`config.mk`:
```
export PLATFORM = ihp-sg13g2
export DESIGN_NAME = fifo_rd_packer
export DESIGN_NICKNAME = d
export VERILOG_FILES = /design/src/rtl/fifo_rd_pkg.sv /design/src/rtl/sync_buf.sv /design/src/rtl/fifo_rd_packer.sv
export SDC_FILE = /design/constraint.sdc
export NUM_CORES = 1
export LEC_CHECK = 0
export ABC_AREA = 1
export BUFFER_PORTS_ARGS = -buffer_cell sg13g2_buf_4
export CAP_MARGIN = 40
export CORE_MARGIN = 20
export CORE_UTILIZATION = 60
export DETAILED_ROUTE_END_ITERATION = 10
export PLACE_DENSITY = 0.85
export SYNTH_ARGS = -nofsm -noshare
export SYNTH_HDL_FRONTEND = slang
export SYNTH_SLANG_ARGS = --single-unit
```
`constraint.sdc`:
```
create_clock -name rd_clk -period 5.2 [get_ports rd_clk]
set_clock_uncertainty 0.15 [all_clocks]
set_input_delay 0.52 -clock rd_clk [delete_from_list [all_inputs] [get_ports rd_clk]]
set_output_delay 0.52 -clock rd_clk [all_outputs]
set_load 0.01 [all_outputs]
```
`src/rtl/fifo_rd_pkg.sv`:
```
// Shared types for the FIFO read-side packer: word/beat widths and packer states.
package fifo_rd_pkg;

    localparam int DW = 18;

    typedef logic [DW-1:0]   word_t;
    typedef logic [2*DW-1:0] beat_t;

    typedef enum logic {
        IDLE     = 1'b0,
        LOW_HELD = 1'b1
    } pk_state_e;

endpackage

```
`src/rtl/sync_buf.sv`:
```
// Single-clock show-ahead FIFO: dout always presents the oldest entry while count != 0.
module sync_buf #(
    parameter int DW    = 18,
    parameter int DEPTH = 4
) (
    input  logic                     clk,
    input  logic                     rst,
    input  logic                     push,
    input  logic [DW-1:0]            din,
    input  logic                     pop,
    output logic [DW-1:0]            dout,
    output logic [$clog2(DEPTH):0]   count
);

    localparam int AW = $clog2(DEPTH);

    logic [DW-1:0] mem [DEPTH];
    logic [AW-1:0] wp, rp;

    // Storage carries no reset; only the pointers define what is valid.
    always_ff @(posedge clk) begin
        if (push) mem[wp] <= din;
    end

    always_ff @(posedge clk or posedge rst) begin
        if (rst) begin
            wp    <= '0;
            rp    <= '0;
            count <= '0;
        end else begin
            if (push) wp <= wp + AW'(1);
            if (pop)  rp <= rp + AW'(1);
            case ({push, pop})
                2'b10:   count <= count + (AW+1)'(1);
                2'b01:   count <= count - (AW+1)'(1);
                default: count <= count;
            endcase
        end
    end

    assign dout = mem[rp];

endmodule

```
`src/rtl/fifo_rd_packer.sv`:
```
// Drains a standard-read FIFO, packs word pairs into {word1, word0} beats on a
// valid/ready stream and checks the incrementing test pattern on the way in.
module fifo_rd_packer #(
    parameter int DW        = fifo_rd_pkg::DW,
    parameter int BUF_DEPTH = 4,
    parameter int CNT_W     = 16
) (
    input  logic              rd_clk,
    input  logic              rst,
    input  logic              fifo_empty,
    output logic              fifo_rd_en,
    input  logic [DW-1:0]     fifo_dout,
    input  logic              fifo_valid,
    output logic [2*DW-1:0]   m_data,
    output logic              m_valid,
    input  logic              m_ready,
    output logic              seq_err,
    output logic [CNT_W-1:0]  err_cnt,
    output logic [31:0]       word_cnt
);

    import fifo_rd_pkg::pk_state_e, fifo_rd_pkg::IDLE, fifo_rd_pkg::LOW_HELD;

    localparam int AW = $clog2(BUF_DEPTH);

    logic            inflight;
    logic            acc;
    logic [AW:0]     buf_count;
    logic [AW+1:0]   occ;
    logic [DW-1:0]   buf_dout;
    logic            pop;
    logic            ld_lo;
    logic            ld_beat;
    logic [DW-1:0]   word0;
    logic            synced;
    logic [DW-1:0]   expected;
    pk_state_e       state_q, state_d;

    // Reserve a slot for the outstanding read so the buffer can never overflow.
    assign occ        = {1'b0, buf_count} + {{(AW+1){1'b0}}, inflight};
    assign fifo_rd_en = ~fifo_empty & ~rst & (occ < (AW+2)'(BUF_DEPTH));
    assign acc        = fifo_valid & inflight;

    sync_buf #(
        .DW    (DW),
        .DEPTH (BUF_DEPTH)
    ) u_buf (
        .clk   (rd_clk),
        .rst   (rst),
        .push  (acc),
        .din   (fifo_dout),
        .pop   (pop),
        .dout  (buf_dout),
        .count (buf_count)
    );

    always_comb begin
        state_d = state_q;
        pop     = 1'b0;
        ld_lo   = 1'b0;
        ld_beat = 1'b0;
        case (state_q)
            IDLE: begin
                if (buf_count != '0) begin
                    pop     = 1'b1;
                    ld_lo   = 1'b1;
                    state_d = LOW_HELD;
                end
            end
            LOW_HELD: begin
                if (buf_count != '0 && (!m_valid || m_ready)) begin
                    pop     = 1'b1;
                    ld_beat = 1'b1;
                    state_d = IDLE;
                end
            end
            default: state_d = IDLE;
        endcase
    end

    always_ff @(posedge rd_clk or posedge rst) begin
        if (rst) begin
            state_q <= IDLE;
            word0   <= '0;
            m_data  <= '0;
            m_valid <= 1'b0;
        end else begin
            state_q <= state_d;
            if (ld_lo) word0 <= buf_dout;
            if (ld_beat) begin
                m_data  <= {buf_dout, word0};
                m_valid <= 1'b1;
            end else if (m_ready) begin
                m_valid <= 1'b0;
            end
        end
    end

    // A read issued in the same cycle its predecessor returns keeps inflight high.
    always_ff @(posedge rd_clk or posedge rst) begin
        if (rst)             inflight <= 1'b0;
        else if (fifo_rd_en) inflight <= 1'b1;
        else if (fifo_valid) inflight <= 1'b0;
    end

    always_ff @(posedge rd_clk or posedge rst) begin
        if (rst) begin
            synced   <= 1'b0;
            expected <= '0;
            seq_err  <= 1'b0;
            err_cnt  <= '0;
            word_cnt <= '0;
        end else if (acc) begin
            word_cnt <= word_cnt + 32'd1;
            synced   <= 1'b1;
            expected <= fifo_dout + DW'(1);
            if (synced && fifo_dout != expected) begin
                seq_err <= 1'b1;
                if (err_cnt != '1) err_cnt <= err_cnt + CNT_W'(1);
            end
        end
    end

endmodule

```
==> impl_metrics.py <==
metrics = {
    "run_status": {
        "status": "finished, final reports clean",
    },
    "worst_hold_path": {
        "min_path_type": "register to register",
    },
    "yosys": {
        "synth_cell_types": 27,
        "synth.most_common_cell": "dfrbpq_1",
        "yosysTopAreaCellShare_pct": 61.1,
        "synthTopCellsByArea": "dfrbpq_1 61%, nand2_1 5.7%, a21oi_1 5.4%",
        "ys_top_cells_by_count": "204 x dfrbpq_1, 129 x nand2_1, 97 x a21oi_1, 73 x inv_1, 72 x nor2_1",
        "yosysWarnings": 1,
        "ys_ff_latch": 204,
        "syn_inst": 887,
        "syn_area_mm2": 0.0164,
        "syn_avg_cell_area_um2": 18.4,
        "synthFlopType": "dfrbpq_1",
        "seq_area_frac_synth_pct": 61.1,
        "synth_top_area_cell": "dfrbpq_1",
    },
    "sta": {
        "fmax_mhz": 402,
        "drv_fanout": 0,
        "hold_viol_final": 0,
        "worst_slack_ps": 2710,
        "rsz0062_at_grt": "false",
        "setup_violations": 0,
        "tightest_slew_ps": 395,
        "fin_crit_sh_pct": 47.9,
        "slew_violations": 0,
        "fin_crit_ps": 2490,
        "relSlewSlack_pct": 84.3,
        "fin_setup_tns_ps": 0,
    },
    "power_and_ir_drop": {
        "p_int_mw": 4.45,
        "p_switching_mw": 1.31,
        "p_leak_nw": 533,
        "p_sw_share_pct": 22.8,
        "clockPowerShare_pct": 22.4,
        "pwr-share-seq_pct": 55.5,
        "p_comb_share_pct": 22.1,
        "power_density_mw_per_mm2": 288,
        "ir_worst_vdd_v": 0.00976,
    },
    "die": {
        "fp.coreArea_mm2": 0.0261,
        "nWellTaps": 0,
        "io_pins": 110,
        "die_area_mm2": 0.0421,
        "core.rowCount": 42,
        "die_w_um": 205,
        "fp.dieH_um": 205,
        "initial_core_util_pct": 62.6,
    },
    "drt": {
        "ant_nets": 0,
        "wl_metal2_mm": 15.3,
        "route.metal4.wl_um": 678,
        "drc": 0,
        "wl_mm": 28.8,
        "wl_per_cell_um": 25.3,
        "drtIter0Drc": 330,
        "via_per_inst": 5.88,
        "metal3WireLength_mm": 12.8,
        "via_count": 6672,
        "first_pass_iters": 4,
    },
    "global_routing": {
        "grt_max_degree": 9,
        "grt_overflow": 0,
        "antenna_found_initial": 0,
        "grt_pass1_wl_mm": 45.7,
        "grt_use_total_pct": 8.99,
        "first_global_vias": 6836,
    },
    "clock_tree": {
        "clk_latency_ps": 300,
        "cts_hold_buf": 0,
        "numCtsBuffers": 31,
        "cts.repair.resized": 0,
        "clk_pin_slew_ps": 30,
        "cts_tree": "done",
        "root_buffer": "buf_8",
        "cts_buffer_depth": 3,
        "htreeDepth": 2,
        "postCtsSetupRepairBufs": 0,
        "cts_num_sinks": 204,
    },
    "placed_design": {
        "place_congestion": 0.515,
        "port_buffers": 109,
        "hpwl_mm": 22.1,
        "pre_cts_ws_ps": 2750,
    },
    "worst_setup_path": {
        "cp-endpoint": "err_cnt[4]",
        "criticalPathCategory": "register to register",
        "crit_arrival_ps": 2500,
        "worstReg2RegEnd": "err_cnt[4]",
        "r2r-start": "err_cnt[0]",
        "worstSetupEndpointType": "register",
        "startpoint": "err_cnt[0]",
        "required_ps": 5210,
        "rr_worst_depth": 16,
        "r2r_slack_ps": 2710,
        "path_max_fanout": 8,
        "cp-start-kind": "register",
    },
    "final_layout": {
        "ff_latch_area_mm2": 0.00999,
        "nFillCells": 1040,
        "area_growth_pct": 22.6,
        "drive_above_1_share_pct": 13.1,
        "nets": 1157,
        "diodes": 0,
        "postLayoutCoreUtil_pct": 76.7,
        "multi_input_area_mm2": 0.00561,
    },
    "run": {
        "max-cap-violations": 0,
    },
}
## worst min-delay path by stage
stage	start	endpoint	slack [ps]	depth (start not counted)
floorplan	u_buf.wp[0]	u_buf.wp[0]	110	1
global placement	word_cnt[31]	word_cnt[31]	120	1
detailed placement	word_cnt[31]	word_cnt[31]	130	1
CTS	word_cnt[31]	word_cnt[31]	130	1
global route	word_cnt[31]	word_cnt[31]	150	1
finish	word_cnt[31]	word_cnt[31]	130	1
## per-layer routing
metal / up-vias / track usage (%) / share of wire (%)
Metal5: - / 0 / 0.11
Metal2: 2973 / 22.7 / 53
Metal3: 145 / 14.2 / 44
Metal1: 3552 / - / -
Metal4: 2 / 0 / 2.4
## logic make-up after synthesis
kind of cell | Yosys count | share of synthesized area (%)
XOR/XNOR | 52 | 4.61
buffers and inverters | 115 | 4.60
other | 1 | 0.0444
AND/OR/NAND/NOR | 274 | 13.4
AO/OA/AOI/OAI | 195 | 11.1
multiplexers | 46 | 5.10
flip-flops | 204 | 61.1
## through the flow
stage	hold WS [ps]	cell area, um^2	std cells	power (mW)
finish	132	20100	1135	5.77
global route	146	20100	1135	6.02
CTS	133	20100	1135	5.79
detailed placement	125	18700	1101	4.49
global placement	119	18700	1101	4.42
floorplan	110	16900	958	3.98
## flip-flops by register name, summed over array words and instances, names as in the netlist
name / count
u_buf.rp: 2
u_buf.mem: 72
synced: 1
expected: 18
state_q: 1
word0: 18
m_data: 36
err_cnt: 16
u_buf.count: 3
word_cnt: 32
m_valid: 1
u_buf.wp: 2
inflight: 1
seq_err: 1
## cells in the final DEF, fill, tap and decap left out
cell type / Yosys / final
a21oi_1: 97 / 97
nor2_1: 72 / 72
nor3_2: 5 / 5
nand2_1: 129 / 129
buf_1: 38 / 76
and2_1: 1 / 1
nor2b_1: 6 / 6
nand4_1: 9 / 9
nand2b_1: 9 / 9
nor4_1: 5 / 5
buf_8: 3 / 5
xnor2_1: 37 / 37
dfrbpq_1: 204 / 204
nand3b_1: 1 / 1
tiehi: 1 / 72
a221oi_1: 1 / 1
buf_4: 0 / 109
nor2b_2: 1 / 1
o21ai_1: 70 / 70
inv_1: 73 / 73
buf_16: 0 / 28
and3_1: 2 / 2
mux2_1: 46 / 46
nand3_1: 26 / 26
a22oi_1: 27 / 27
or2_1: 1 / 1
nor3_1: 7 / 7
inv_4: 0 / 1
xor2_1: 15 / 15
## final cells by class
cell class | count | area share, %
multi-input cells | 567 | 28.0
clock buffers | 33 | 6.92
clock inverters | 1 | 0.0543
tie cells | 72 | 2.61
repair buffers | 185 | 10.6
flip-flops and latches | 204 | 49.8
inverters | 73 | 1.98
## worst max-delay path: stages (launching register included)
cell	delay [ps]
dfrbpq_1	240
nand3_1	130
nor2b_1	150
nand3_1	160
nor2b_1	140
nand2_1	120
nor2b_2	90
nand3_1	120
nand2b_1	170
nor3_2	120
nand3_1	90
nand2_1	70
buf_1	160
buf_1	160
buf_1	180
nand2_1	80
o21ai_1	40
## power groups by stage
stage / Combinational, mW / Clock, mW / Sequential, mW
6_report: 1.27 / 1.29 / 3.20
3_3_place_gp: 1.22 / 0 / 3.20
4_1_cts: 1.29 / 1.30 / 3.21
3_5_place_dp: 1.27 / 0 / 3.22
2_1_floorplan: 0.807 / 0 / 3.18
5_1_grt: 1.43 / 1.35 / 3.25
Note: power is estimated with default switching activity, not from simulation.
